$ cat src/rtl/grant_controller.sv
// grant_controller
//
// Sequential wrapper around an external 8-bit lowest-index-wins combinational
// arbiter. Single-cycle request pulses are latched into a pending register.
// That register drives the arbiter input, and the arbiter's one-hot pick is
// captured as a held grant. The grant stays frozen until the grantee signals
// done. There is no preemption.
//
// Optional feature: define GRANT_TIMEOUT_EN to force a release after TIMEOUT
// GRANT cycles without done. The release is flagged by a one-cycle timeout
// pulse. Without the macro, GRANT waits indefinitely and timeout is tied to 0.
//
// Parameters
//   TIMEOUT        max GRANT cycles without done (1..255), GRANT_TIMEOUT_EN only
// Ports
//   clk            clock, rising edge
//   rst_n          asynchronous active-low reset
//   req_pulse[7:0] request pulses, each set bit latches into pending
//   arb_req[7:0]   pending register, drives the arbiter input
//   arb_grant[7:0] arbiter output, one-hot or zero
//   done           current grantee finished (ignored outside GRANT)
//   grant[7:0]     held one-hot grant, zero when not granting
//   grant_valid    high while in GRANT
//   grant_idx[2:0] binary index of grant, 0 when grant is zero
//   pending_count  popcount of arb_req (0..8)
//   timeout        one-cycle pulse on forced release
//
// state | meaning
// ------+------------------------------------------------------------
// IDLE  | no grant held; takes the arbiter pick when anything pends
// GRANT | grant frozen; waits for done (or forced release on timeout)

module grant_controller #(
    parameter int TIMEOUT = 15
) (
    input  logic       clk,
    input  logic       rst_n,
    input  logic [7:0] req_pulse,
    output logic [7:0] arb_req,
    input  logic [7:0] arb_grant,
    input  logic       done,
    output logic [7:0] grant,
    output logic       grant_valid,
    output logic [2:0] grant_idx,
    output logic [3:0] pending_count,
    output logic       timeout
);

    if (TIMEOUT < 1 || TIMEOUT > 255) begin : g_bad_timeout
        $error("grant_controller: TIMEOUT must be in 1..255");
    end

    typedef enum logic {
        IDLE  = 1'b0,
        GRANT = 1'b1
    } state_t;

    state_t     state_q, state_d;
    logic [7:0] pending_q, pending_d;
    logic [7:0] grant_q, grant_d;
    logic [2:0] idx_q, idx_d;
    logic [3:0] count_q, count_d;
    logic       timeout_q, timeout_d;
    logic [7:0] clear;

`ifdef GRANT_TIMEOUT_EN
    // Counter holds (GRANT cycles elapsed - 1), so the forced release happens
    // at the edge closing the TIMEOUT-th GRANT cycle.
    localparam logic [7:0] TO_LAST = 8'(TIMEOUT - 1);
    logic [7:0] cnt_q, cnt_d;
`endif

    always_ff @(posedge clk or negedge rst_n) begin
        if (!rst_n) begin
            state_q   <= IDLE;
            pending_q <= '0;
            grant_q   <= '0;
            idx_q     <= '0;
            count_q   <= '0;
            timeout_q <= 1'b0;
`ifdef GRANT_TIMEOUT_EN
            cnt_q     <= '0;
`endif
        end else begin
            state_q   <= state_d;
            pending_q <= pending_d;
            grant_q   <= grant_d;
            idx_q     <= idx_d;
            count_q   <= count_d;
            timeout_q <= timeout_d;
`ifdef GRANT_TIMEOUT_EN
            cnt_q     <= cnt_d;
`endif
        end
    end

    always_comb begin
        state_d   = state_q;
        grant_d   = grant_q;
        clear     = '0;
        timeout_d = 1'b0;
`ifdef GRANT_TIMEOUT_EN
        cnt_d     = cnt_q;
`endif

        case (state_q)
            IDLE: begin
                // A zero arbiter result with requests pending is treated as
                // "nothing to grant" rather than entering GRANT with no owner.
                if (pending_q != '0 && arb_grant != '0) begin
                    grant_d = arb_grant;
                    state_d = GRANT;
`ifdef GRANT_TIMEOUT_EN
                    cnt_d   = '0;
`endif
                end
            end
            GRANT: begin
                if (done) begin
                    clear   = grant_q;
                    grant_d = '0;
                    state_d = IDLE;
                end
`ifdef GRANT_TIMEOUT_EN
                else if (cnt_q == TO_LAST) begin
                    clear     = grant_q;
                    grant_d   = '0;
                    state_d   = IDLE;
                    timeout_d = 1'b1;
                end else begin
                    cnt_d = cnt_q + 8'd1;
                end
`endif
            end
            default: begin
                state_d = IDLE;
                grant_d = '0;
            end
        endcase

        // Set wins over clear so a re-request at release time is not lost.
        pending_d = (pending_q & ~clear) | req_pulse;

        count_d = '0;
        idx_d   = '0;
        for (int i = 0; i < 8; i++) begin
            count_d = count_d + 4'(pending_d[i]);
            if (grant_d[i]) begin
                idx_d = 3'(i);
            end
        end
    end

    assign arb_req       = pending_q;
    assign grant         = grant_q;
    assign grant_valid   = (state_q == GRANT);
    assign grant_idx     = idx_q;
    assign pending_count = count_q;
    assign timeout       = timeout_q;

endmodule

$ cat config.mk
export PLATFORM = asap7
export DESIGN_NAME = grant_controller
export DESIGN_NICKNAME = d
export VERILOG_FILES = /design/src/rtl/grant_controller.sv
export SDC_FILE = /design/constraint.sdc
export NUM_CORES = 1
export LEC_CHECK = 0
export BUFFER_PORTS_ARGS = -buffer_cell BUFx2_ASAP7_75t_R
export CAP_MARGIN = 10
export CORE_MARGIN = 1
export CORE_UTILIZATION = 30
export CORNER = TC
export DETAILED_ROUTE_END_ITERATION = 16
export GPL_ROUTABILITY_DRIVEN = 0
export PLACE_DENSITY_LB_ADDON = 0.3
export SLEW_MARGIN = 0
export SYNTH_ARGS = -nofsm -noshare
export SYNTH_HDL_FRONTEND = slang
export SYNTH_SLANG_ARGS = --single-unit
export TNS_END_PERCENT = 10
$ cat constraint.sdc
# times in ps, capacitances in fF
create_clock -name clk -period 810 [get_ports clk]
set_clock_uncertainty 20 [all_clocks]
set_input_delay 81 -clock clk [delete_from_list [all_inputs] [get_ports clk]]
set_output_delay 81 -clock clk [all_outputs]
set_load 1 [all_outputs]
==> reports/results.txt, run 1 <==
status: finished, final reports clean
flop-to-flop setup slack: 285 ps
Max Root-Sink Buffers: 2
Antenna Cells: 0
worst hold path class: in -> async
Max-Cap Viols: 0
CP max stage delay: 105 ps
Root Driver: BUFx2
sequential element share of the synthesized area: 0.473
post-synthesis compound-gate area fraction: 0.187
RR Endpoint: pending_count[3]$_DFF_PN0_
Sw Share: 0.385
Combinational Power Share: 0.570
NetSw: 0.0000708 W
CP Max Fanout: 10
number of remaining DRC errors: 0
cts repair resizes: 0
Mapped Area: 19.2 µm²
clock slew at reported path FFs: 40 ps
H-Tree Depth: 1
max-slew violations: 0
CTS Buf Count: 3
total wire length: 411 µm
Final Setup Violations: 0
HPWL Detailed: 341 µm
DRT antenna net count: 0
worst skew pair latency: 49 ps
Pint: 0.000113 W
dpl cell area: 24.8 µm²
Row Count: 29
vias per cell: 5.65
I/O pins: 44
Crit path max-delay family: adder cells
worst-path cell chain: OR3x1 > AO21x1 > FAx1 > INVx1 > FAx1 > INVx1 > FAx1 > INVx1 > FAx1 > OR5x1 > INVx1
Clock power frac: 0.077
pin count of the biggest net entering global routing: 25
r2r worst-path depth: 11
footprint of the multi-input gates: 8.16 µm²
slowest CP cell: DFFASRHQNx1
share of layout cells above drive strength 1: 0.343
Fill cells: 357
Detailed Route Iter0 Violations: 28
# nets final: 232
Distinct cells, synth: 31
area delta synth->final: 30.0%
main flop type after synthesis: DFFASRHQNx1
PortBufs: 42
# clock sinks: 24
count leader, synth: INVx1
initial core utilization: 0.309
TNS Setup: 0 ps
sequential group share of total power: 0.353
Final Cycle Share: 0.648
RSZ-0062 raised after global routing: no
Slew HR: 0.652
Post-CTS Setup Inserts: 0
synthesized flop and latch total: 24
nature of the critical path endpoint: flip-flop
Synth warnings: 1
DRT Pass-1 Iters: 2
Syn Area/Cell: 0.136 µm²
Final Hold Violating Endpoints: 0
die area: 100 µm²
number of global-route vias before repair: 1,435
CP bufs+invs: 4
XOR/XNOR share of the synthesized area: 0.00835
Die X-Extent: 10.0 µm
Worst setup SP type: flip-flop
worst path arrival time: 538 ps
peak supply drop: 1150 µV
largest family of logic cells by synthesized area: compound AO/OA/AOI/OAI gates
WL per Instance: 1.55 µm
CTS Hold Bufs: 0
gate count after technology mapping: 141
Least-Margin Pin Slew: 111 ps
DR vias: 1,497
Final Cell Area: 25.0 µm²
Highest Clock Rate: 1.91 GHz
Synth top area share: 0.473
Core Area: 62.2 µm²
global route overflow: 0
critical path data required time: 824 ps
first-pass GRT wire length: 672 µm
leakage power: 16.4 nW
WS Path Type: reg -> reg
commonest cells in the netlist: INVx1, DFFASRHQNx1, AO21x1
top cells by area, synth: DFFASRHQNx1, AO21x1, INVx1, FAx1, OR3x1
PD cells: 7360 mW/mm²
post-synthesis adder-cell area fraction: 0.0425
fin crit period: 525 ps
ys async rst share: 1.00
height of the die: 10.0 µm
Synth area leader: DFFASRHQNx1
simple-gate portion of the synthesized area: 0.187
reg2reg start: grant_valid$_DFF_PN0_
GRT Overall Usage: 0.0532
CTS tree: done
FF+latch area: 9.10 µm²
power by group through the flow:
stage | registers, W | logic (W) | clock network, W
2_1_floorplan | 0.0000625 | 0.0000849 | 0
3_3_place_gp | 0.0000662 | 0.000105 | 0
3_5_place_dp | 0.0000664 | 0.000106 | 0
4_1_cts | 0.0000650 | 0.000106 | 0.0000143
5_1_grt | 0.0000659 | 0.000111 | 0.0000155
6_report | 0.0000649 | 0.000105 | 0.0000141
cells by family after synthesis:
kind of cell | Yosys count
fa+ha+maj | 4
simple gates | 36
buf+inv | 38
compound gates | 36
flops | 24
other cells | 2
xor+xnor | 1
sequential cells by signal (all words and copies together) (netlist names):
name / cells
arb_req: 8
grant: 8
grant_idx: 3
grant_valid: 1
pending_count: 4
metrics by stage:
| stage | setup slack (ps) | utilization | hold slack, ps | power [W] | instances |
|---|---|---|---|---|---|
| floorplan | 313 | - | 39.8 | 0.000147 | 164 |
| global placement | 266 | 0.398 | 63.0 | 0.000172 | 262 |
| detailed placement | 256 | 0.398 | 61.3 | 0.000172 | 262 |
| CTS | 282 | 0.402 | 21.7 | 0.000185 | 265 |
| global route | 259 | 0.402 | 19.2 | 0.000193 | 265 |
| finish | 285 | 0.402 | 21.1 | 0.000184 | 265 |
layer usage:
metal  GRT usage  up-vias  wire (µm)
M7             0        -          0
M6             0        0          0
M5        0.0206        0         17
M4        0.0238       19         46
M3        0.0971       93        187
M2         0.120      825        159
M1             -      560          -
worst max path at each step:
stage                          start                    endpoint  slack [ps]  cells after the start
2_1_floorplan                   done  pending_count[3]$_DFF_PN0_         313                     12
3_3_place_gp                    done  pending_count[3]$_DFF_PN0_         266                     13
3_5_place_dp                    done  pending_count[3]$_DFF_PN0_         256                     13
4_1_cts        grant_valid$_DFF_PN0_  pending_count[3]$_DFF_PN0_         282                     11
5_1_grt        grant_valid$_DFF_PN0_  pending_count[3]$_DFF_PN0_         259                     11
6_report       grant_valid$_DFF_PN0_  pending_count[3]$_DFF_PN0_         285                     11
layout by cell type (no fill, tap or decap):
cell / instances
BUFx2: 45
INVx1: 35
DFFASRHQNx1: 24
TIEHIx1: 24
AO21x1: 19
OR3x1: 8
OA21x2: 5
OA211x2: 5
AND3x1: 5
OR4x1: 4
OR2x2: 4
FAx1: 4
AND2x2: 3
AOI21x1: 2
AND4x2: 2
NAND2x1: 2
AO32x1: 2
NOR2x1: 2
XNOR2x2: 1
OR5x1: 1
NOR3x1: 1
INVx6: 1
NAND2x2: 1
AND4x1: 1
OR2x6: 1
AND2x4: 1
AO21x2: 1
AO221x2: 1
OAI21x1: 1
TIELOx1: 1
area by class of cell:
cell class / count / area share
clock buffer: 3 / 0.00876
inverter: 36 / 0.0660
multi-input combinational: 77 / 0.327
sequential: 24 / 0.364
tap: 58 / 0.0677
tie: 25 / 0.0438
timing repair buffer: 42 / 0.123
(Power assumes the default switching activity.)
==> run 2, diff against run 1 <==
==> constraint.sdc (replaced) <==
# times in ps, capacitances in fF
create_clock -name clk -period 530 [get_ports clk]
set_clock_uncertainty 20 [all_clocks]
set_input_delay 53 -clock clk [delete_from_list [all_inputs] [get_ports clk]]
set_output_delay 53 -clock clk [all_outputs]
set_load 1 [all_outputs]
==> reports/results.txt, run 2 (synthesis results as in run 1) <==
CP max stage delay: 84 ps (-21 ps)
WS Path Type: reg -> reg
leakage power: 17.5 nW (+6.7%)
Max Root-Sink Buffers: 2 (unchanged)
nature of the critical path endpoint: flip-flop
worst skew pair latency: 49 ps (about the same)
Die X-Extent: 10.0 µm (unchanged)
TNS Setup: 0 ps (unchanged)
Detailed Route Iter0 Violations: 28 (unchanged)
Fill cells: 343 (-3.9%)
Final Cycle Share: 0.894 (+0.247)
Antenna Cells: 0 (unchanged)
sequential group share of total power: 0.326 (-0.027)
Highest Clock Rate: 2.11 GHz (+11%)
Max-Cap Viols: 0 (unchanged)
I/O pins: 44 (unchanged)
HPWL Detailed: 354 µm (+3.8%)
PortBufs: 42 (unchanged)
peak supply drop: 2300 µV (+100%)
number of global-route vias before repair: 1,444 (+0.63%)
DRT antenna net count: 0 (unchanged)
Fin Hold WS: 3.53 ps (-17.6 ps)
Crit path max-delay family: adder cells
CTS Buf Count: 3 (unchanged)
Final Hold Violating Endpoints: 0 (unchanged)
GRT Overall Usage: 0.0549 (+0.00173)
PD cells: 11,500 mW/mm² (+56%)
Post-CTS Setup Inserts: 0 (unchanged)
Clock power frac: 0.095 (+0.018)
height of the die: 10.0 µm (unchanged)
CP bufs+invs: 4 (unchanged)
clock slew at reported path FFs: 40 ps (about the same)
r2r worst-path depth: 12 (+1)
Sw Share: 0.373 (-0.0117)
RSZ-0062 raised after global routing: no
global route overflow: 0 (unchanged)
DRT Pass-1 Iters: 2 (unchanged)
critical path data required time: 545 ps (-279 ps)
first-pass GRT wire length: 694 µm (+3.3%)
Pint: 0.000186 W (+65%)
Least-Margin Pin Slew: 109 ps (-2.59 ps)
# nets final: 242 (+4.3%)
Critical Path Most Common Cell: FAx1
CP Max Fanout: 6 (-4)
worst path arrival time: 489 ps (-50 ps)
H-Tree Depth: 1 (unchanged)
hold path startpoint: req_pulse[0]
initial core utilization: 0.309 (unchanged)
commonest non-fill, non-tap cell in the layout: BUFx2
die area: 100 µm² (unchanged)
total wire length: 431 µm (+4.9%)
Row Count: 29 (unchanged)
slowest CP cell: DFFASRHQNx1
number of remaining DRC errors: 0 (unchanged)
pre-CTS setup slack: 33.9 ps (-222 ps)
area delta synth->final: 34.9%
worst-path cell chain: OR3x1 > AO21x1 > FAx1 > INVx1 > FAx1 > INVx1 > FAx1 > INVx1 > FAx1 > BUFx3 > NOR3x1 > OA21x2
Levels on crit path: 12 (+1)
fin crit period: 474 ps (-50.7 ps)
most frequent cells in the layout: BUFx2, INVx1, DFFASRHQNx1, TIEHIx1, AO21x1
Root Driver: BUFx2
WL per Instance: 1.56 µm (+0.69%)
reg2reg start: grant_valid$_DFF_PN0_
worst hold path class: in -> reg
final worst slack: 56.1 ps (-229 ps)
NetSw: 0.000111 W (+57%)
share of layout cells above drive strength 1: 0.376 (+0.0332)
Worst setup SP type: flip-flop
vias per cell: 5.50 (-2.6%)
status: finished, final reports clean
DR vias: 1,518 (+1.4%)
max-slew violations: 0 (unchanged)
Combinational Power Share: 0.579 (+0.009)
Core Area: 62.2 µm² (unchanged)
hold depth: 2
Final Setup Violations: 0 (unchanged)
Slew HR: 0.660 (+0.00809)
pin count of the biggest net entering global routing: 25 (unchanged)
# clock sinks: 24 (unchanged)
CTS tree: done
Worst Setup SP: grant_valid$_DFF_PN0_
-- run 2: worst paths after layout --
kind                       slack, ps                    endpoint
hold / removal                     4        arb_req[0]$_DFF_PN0_
hold reg to reg                   60          grant[1]$_DFF_PN0_
setup reg to reg                  56  pending_count[2]$_DFF_PN0_
max in group asynchronous        454          grant[7]$_DFF_PN0_
setup / recovery                  56  pending_count[2]$_DFF_PN0_
min in group asynchronous          7  pending_count[1]$_DFF_PN0_
-- run 2: timing repair --
action | in CTS | in global routing
gates resized for setup | 0 | 0
hold buffers | 4 | 3
hold endpoints to repair | 27 | 3
-- run 2: routing by layer --
layer | routed length [µm] | vias to the layer above | global-route usage
M3 | 204 | 88 | 0.107
M5 | 11 | 0 | 0.0150
M4 | 46 | 16 | 0.0263
M1 | - | 581 | -
M7 | 0 | - | 0
M6 | 0 | 0 | 0
M2 | 168 | 833 | 0.120
-- run 2: per-stage QoR --
stage	power, W	util	instance area [µm²]	instances
floorplan	0.000225	-	20.2	164
global placement	0.000271	0.403	25.0	265
detailed placement	0.000272	0.403	25.0	265
CTS	0.000300	0.414	25.7	273
global route	0.000311	0.417	25.9	276
finish	0.000297	0.417	25.9	276
-- run 2: cell type report --
type	count	area, µm²	share of cell area
Tap cell	58	1.69	0.0652
Timing Repair Buffer	52	3.83	0.148
Clock buffer	4	0.394	0.0152
Sequential cell	24	9.10	0.351
Inverter	36	1.65	0.0636
Multi-Input combinational cell	77	8.16	0.315
Tie cell	25	1.09	0.0422
-- run 2: power by group through the flow --
| stage | Clock, W | Combinational [W] | Sequential [W] |
|---|---|---|---|
| after floorplan | 0 | 0.000130 | 0.0000956 |
| after global placement | 0 | 0.000172 | 0.0000989 |
| after detailed placement | 0 | 0.000173 | 0.0000990 |
| after CTS | 0.0000291 | 0.000174 | 0.0000969 |
| after global routing | 0.0000306 | 0.000182 | 0.0000983 |
| final | 0.0000282 | 0.000172 | 0.0000967 |
==> run 3, diff against run 2 <==
--- a/config.mk
+++ b/config.mk
@@ -5,11 +5,13 @@
 export SDC_FILE = /design/constraint.sdc
 export NUM_CORES = 1
 export LEC_CHECK = 0
+export ABC_CLOCK_PERIOD_IN_PS = 530
 export BUFFER_PORTS_ARGS = -buffer_cell BUFx2_ASAP7_75t_R
 export CAP_MARGIN = 10
 export CORE_MARGIN = 1
 export CORE_UTILIZATION = 30
 export CORNER = TC
+export CTS_BUF_LIST = BUFx8_ASAP7_75t_R
 export DETAILED_ROUTE_END_ITERATION = 16
 export GPL_ROUTABILITY_DRIVEN = 0
 export PLACE_DENSITY_LB_ADDON = 0.3
==> reports/results.txt, run 3 (synthesis results as in run 1) <==
status: finished, final reports clean
die area: 100 µm² (unchanged)
Worst setup SP type: flip-flop
HPWL Detailed: 354 µm (unchanged)
PD cells: 12,100 mW/mm² (+5.7%)
leakage power: 17.5 nW (+0.19%)
DRT antenna net count: 0 (unchanged)
initial core utilization: 0.309 (unchanged)
CTS Buf Count: 3 (unchanged)
RR Endpoint: pending_count[2]$_DFF_PN0_
# nets final: 235 (-2.9%)
number of global-route vias before repair: 1,430 (-0.97%)
CTS Hold Bufs: 0 (-4)
max-slew violations: 0 (unchanged)
nature of the critical path endpoint: flip-flop
peak supply drop: 2310 µV (+0.46%)
Die X-Extent: 10.0 µm (unchanged)
cts repair resizes: 0 (unchanged)
clock slew at reported path FFs: 17 ps (-24 ps)
# clock sinks: 24 (unchanged)
H-Tree Depth: 1 (unchanged)
global route overflow: 0 (unchanged)
most frequent cells in the layout: BUFx2, INVx1, DFFASRHQNx1, TIEHIx1, AO21x1
Final Setup Violations: 0 (unchanged)
Final Cycle Share: 0.885 (-0.00962)
DRT Pass-1 Iters: 3 (+1)
worst path arrival time: 478 ps (-11 ps)
flop-to-flop setup slack: 61 ps (+5 ps)
critical path data required time: 539 ps (-6 ps)
commonest non-fill, non-tap cell in the layout: BUFx2
Clock power frac: 0.136 (+0.041)
WS Path Type: reg -> reg
Root Driver: BUFx8
final cell count without fillers: 269 (-2.5%)
height of the die: 10.0 µm (unchanged)
share of layout cells above drive strength 1: 0.355 (-0.0207)
total wire length: 435 µm (+0.93%)
Fin Hold WS: 0.399 ps (-3.13 ps)
Post-CTS Setup Inserts: 0 (unchanged)
fin crit period: 469 ps (-5.10 ps)
NetSw: 0.000112 W (+0.76%)
Max-Cap Viols: 0 (unchanged)
first-pass GRT wire length: 690 µm (-0.58%)
number of remaining DRC errors: 0 (unchanged)
worst hold path class: in -> async
Antenna Cells: 0 (unchanged)
Detailed Route Iter0 Violations: 26 (-7.1%)
sequential group share of total power: 0.313 (-0.013)
Pint: 0.000200 W (+7.3%)
r2r worst-path depth: 12 (unchanged)
TNS Setup: 0 ps (unchanged)
WL per Instance: 1.62 µm (+3.6%)
Slew HR: 0.652 (-0.00832)
Combinational Power Share: 0.551 (-0.028)
reg2reg start: grant_valid$_DFF_PN0_
pin count of the biggest net entering global routing: 25 (unchanged)
I/O pins: 44 (unchanged)
GRT Overall Usage: 0.0551 (+0.000145)
CTS tree: done
Max Root-Sink Buffers: 2 (unchanged)
area delta synth->final: 33.8%
worst skew pair latency: 46 ps (-4 ps)
vias per cell: 5.57 (+1.3%)
RSZ-0062 raised after global routing: no
CP Max Fanout: 6 (unchanged)
Final Hold Violating Endpoints: 0 (unchanged)
DR vias: 1,498 (-1.3%)
placed cells: 265 (unchanged)
Highest Clock Rate: 2.13 GHz (+1.1%)
PortBufs: 42 (unchanged)
Row Count: 29 (unchanged)
Fill cells: 347 (+1.2%)
Core Area: 62.2 µm² (unchanged)
Sw Share: 0.359 (-0.0145)
Least-Margin Pin Slew: 111 ps (+2.66 ps)
-- run 3: cell count changes in the layout (fill, tap and decap cells not counted) --
cell	change
BUFx2	-10
BUFx8	+3
-- run 3: power groups by stage --
stage / registers [W] / logic (W) / clock network, W
2_1_floorplan: 0.0000956 / 0.000130 / 0
3_3_place_gp: 0.0000989 / 0.000172 / 0
3_5_place_dp: 0.0000990 / 0.000173 / 0
4_1_cts: 0.0000976 / 0.000173 / 0.0000432
5_1_grt: 0.0000990 / 0.000181 / 0.0000448
6_report: 0.0000974 / 0.000171 / 0.0000425
-- run 3: worst max-delay path: stages, from the launching register on --
cell and delay (ps):
DFFASRHQNx1 77, OR3x1 36, AO21x1 29, FAx1 48, INVx1 18, FAx1 43, INVx1 17, FAx1 22
INVx1 17, FAx1 53, BUFx3 30, NOR3x1 15, OA21x2 24
-- run 3: worst max path at each step --
stage | startpoint | endpoint | slack (ps) | depth (start not counted)
2_1_floorplan | grant_valid$_DFF_PN0_ | pending_count[3]$_DFF_PN0_ | 59 | 12
3_3_place_gp | done | pending_count[2]$_DFF_PN0_ | 42 | 14
3_5_place_dp | done | pending_count[2]$_DFF_PN0_ | 34 | 14
4_1_cts | grant_valid$_DFF_PN0_ | pending_count[2]$_DFF_PN0_ | 63 | 12
5_1_grt | grant_valid$_DFF_PN0_ | pending_count[2]$_DFF_PN0_ | 41 | 12
6_report | grant_valid$_DFF_PN0_ | pending_count[2]$_DFF_PN0_ | 61 | 12
-- run 3: layout make-up --
type                            count  area, µm²  area share
Tie cell                           25       1.09      0.0425
Clock buffer                        4      0.700      0.0272
Multi-Input combinational cell     77       8.16       0.317
Sequential cell                    24       9.10       0.354
Tap cell                           58       1.69      0.0658
Timing Repair Buffer               45       3.32       0.129
Inverter                           36       1.65      0.0641
-- run 3: through the flow --
| step | total power [W] | util | instance area [µm²] | setup WS, ps |
|---|---|---|---|---|
| after floorplan | 0.000225 | - | 20.2 | 58.6 |
| after global placement | 0.000271 | 0.403 | 25.0 | 42.3 |
| after detailed placement | 0.000272 | 0.403 | 25.0 | 33.9 |
| after CTS | 0.000314 | 0.414 | 25.7 | 63.1 |
| after global routing | 0.000325 | 0.414 | 25.7 | 40.9 |
| final | 0.000311 | 0.414 | 25.7 | 61.2 |
-- run 3: per-layer routing --
metal | track usage | wire [µm] | up-vias | part of all wire
M3 | 0.106 | 203 | 93 | 0.47
M1 | - | - | 567 | -
M6 | 0 | 0 | 0 | 0
M2 | 0.120 | 168 | 820 | 0.39
M5 | 0.0163 | 13 | 0 | 0.030
M4 | 0.0271 | 49 | 18 | 0.11
M7 | 0 | 0 | - | 0
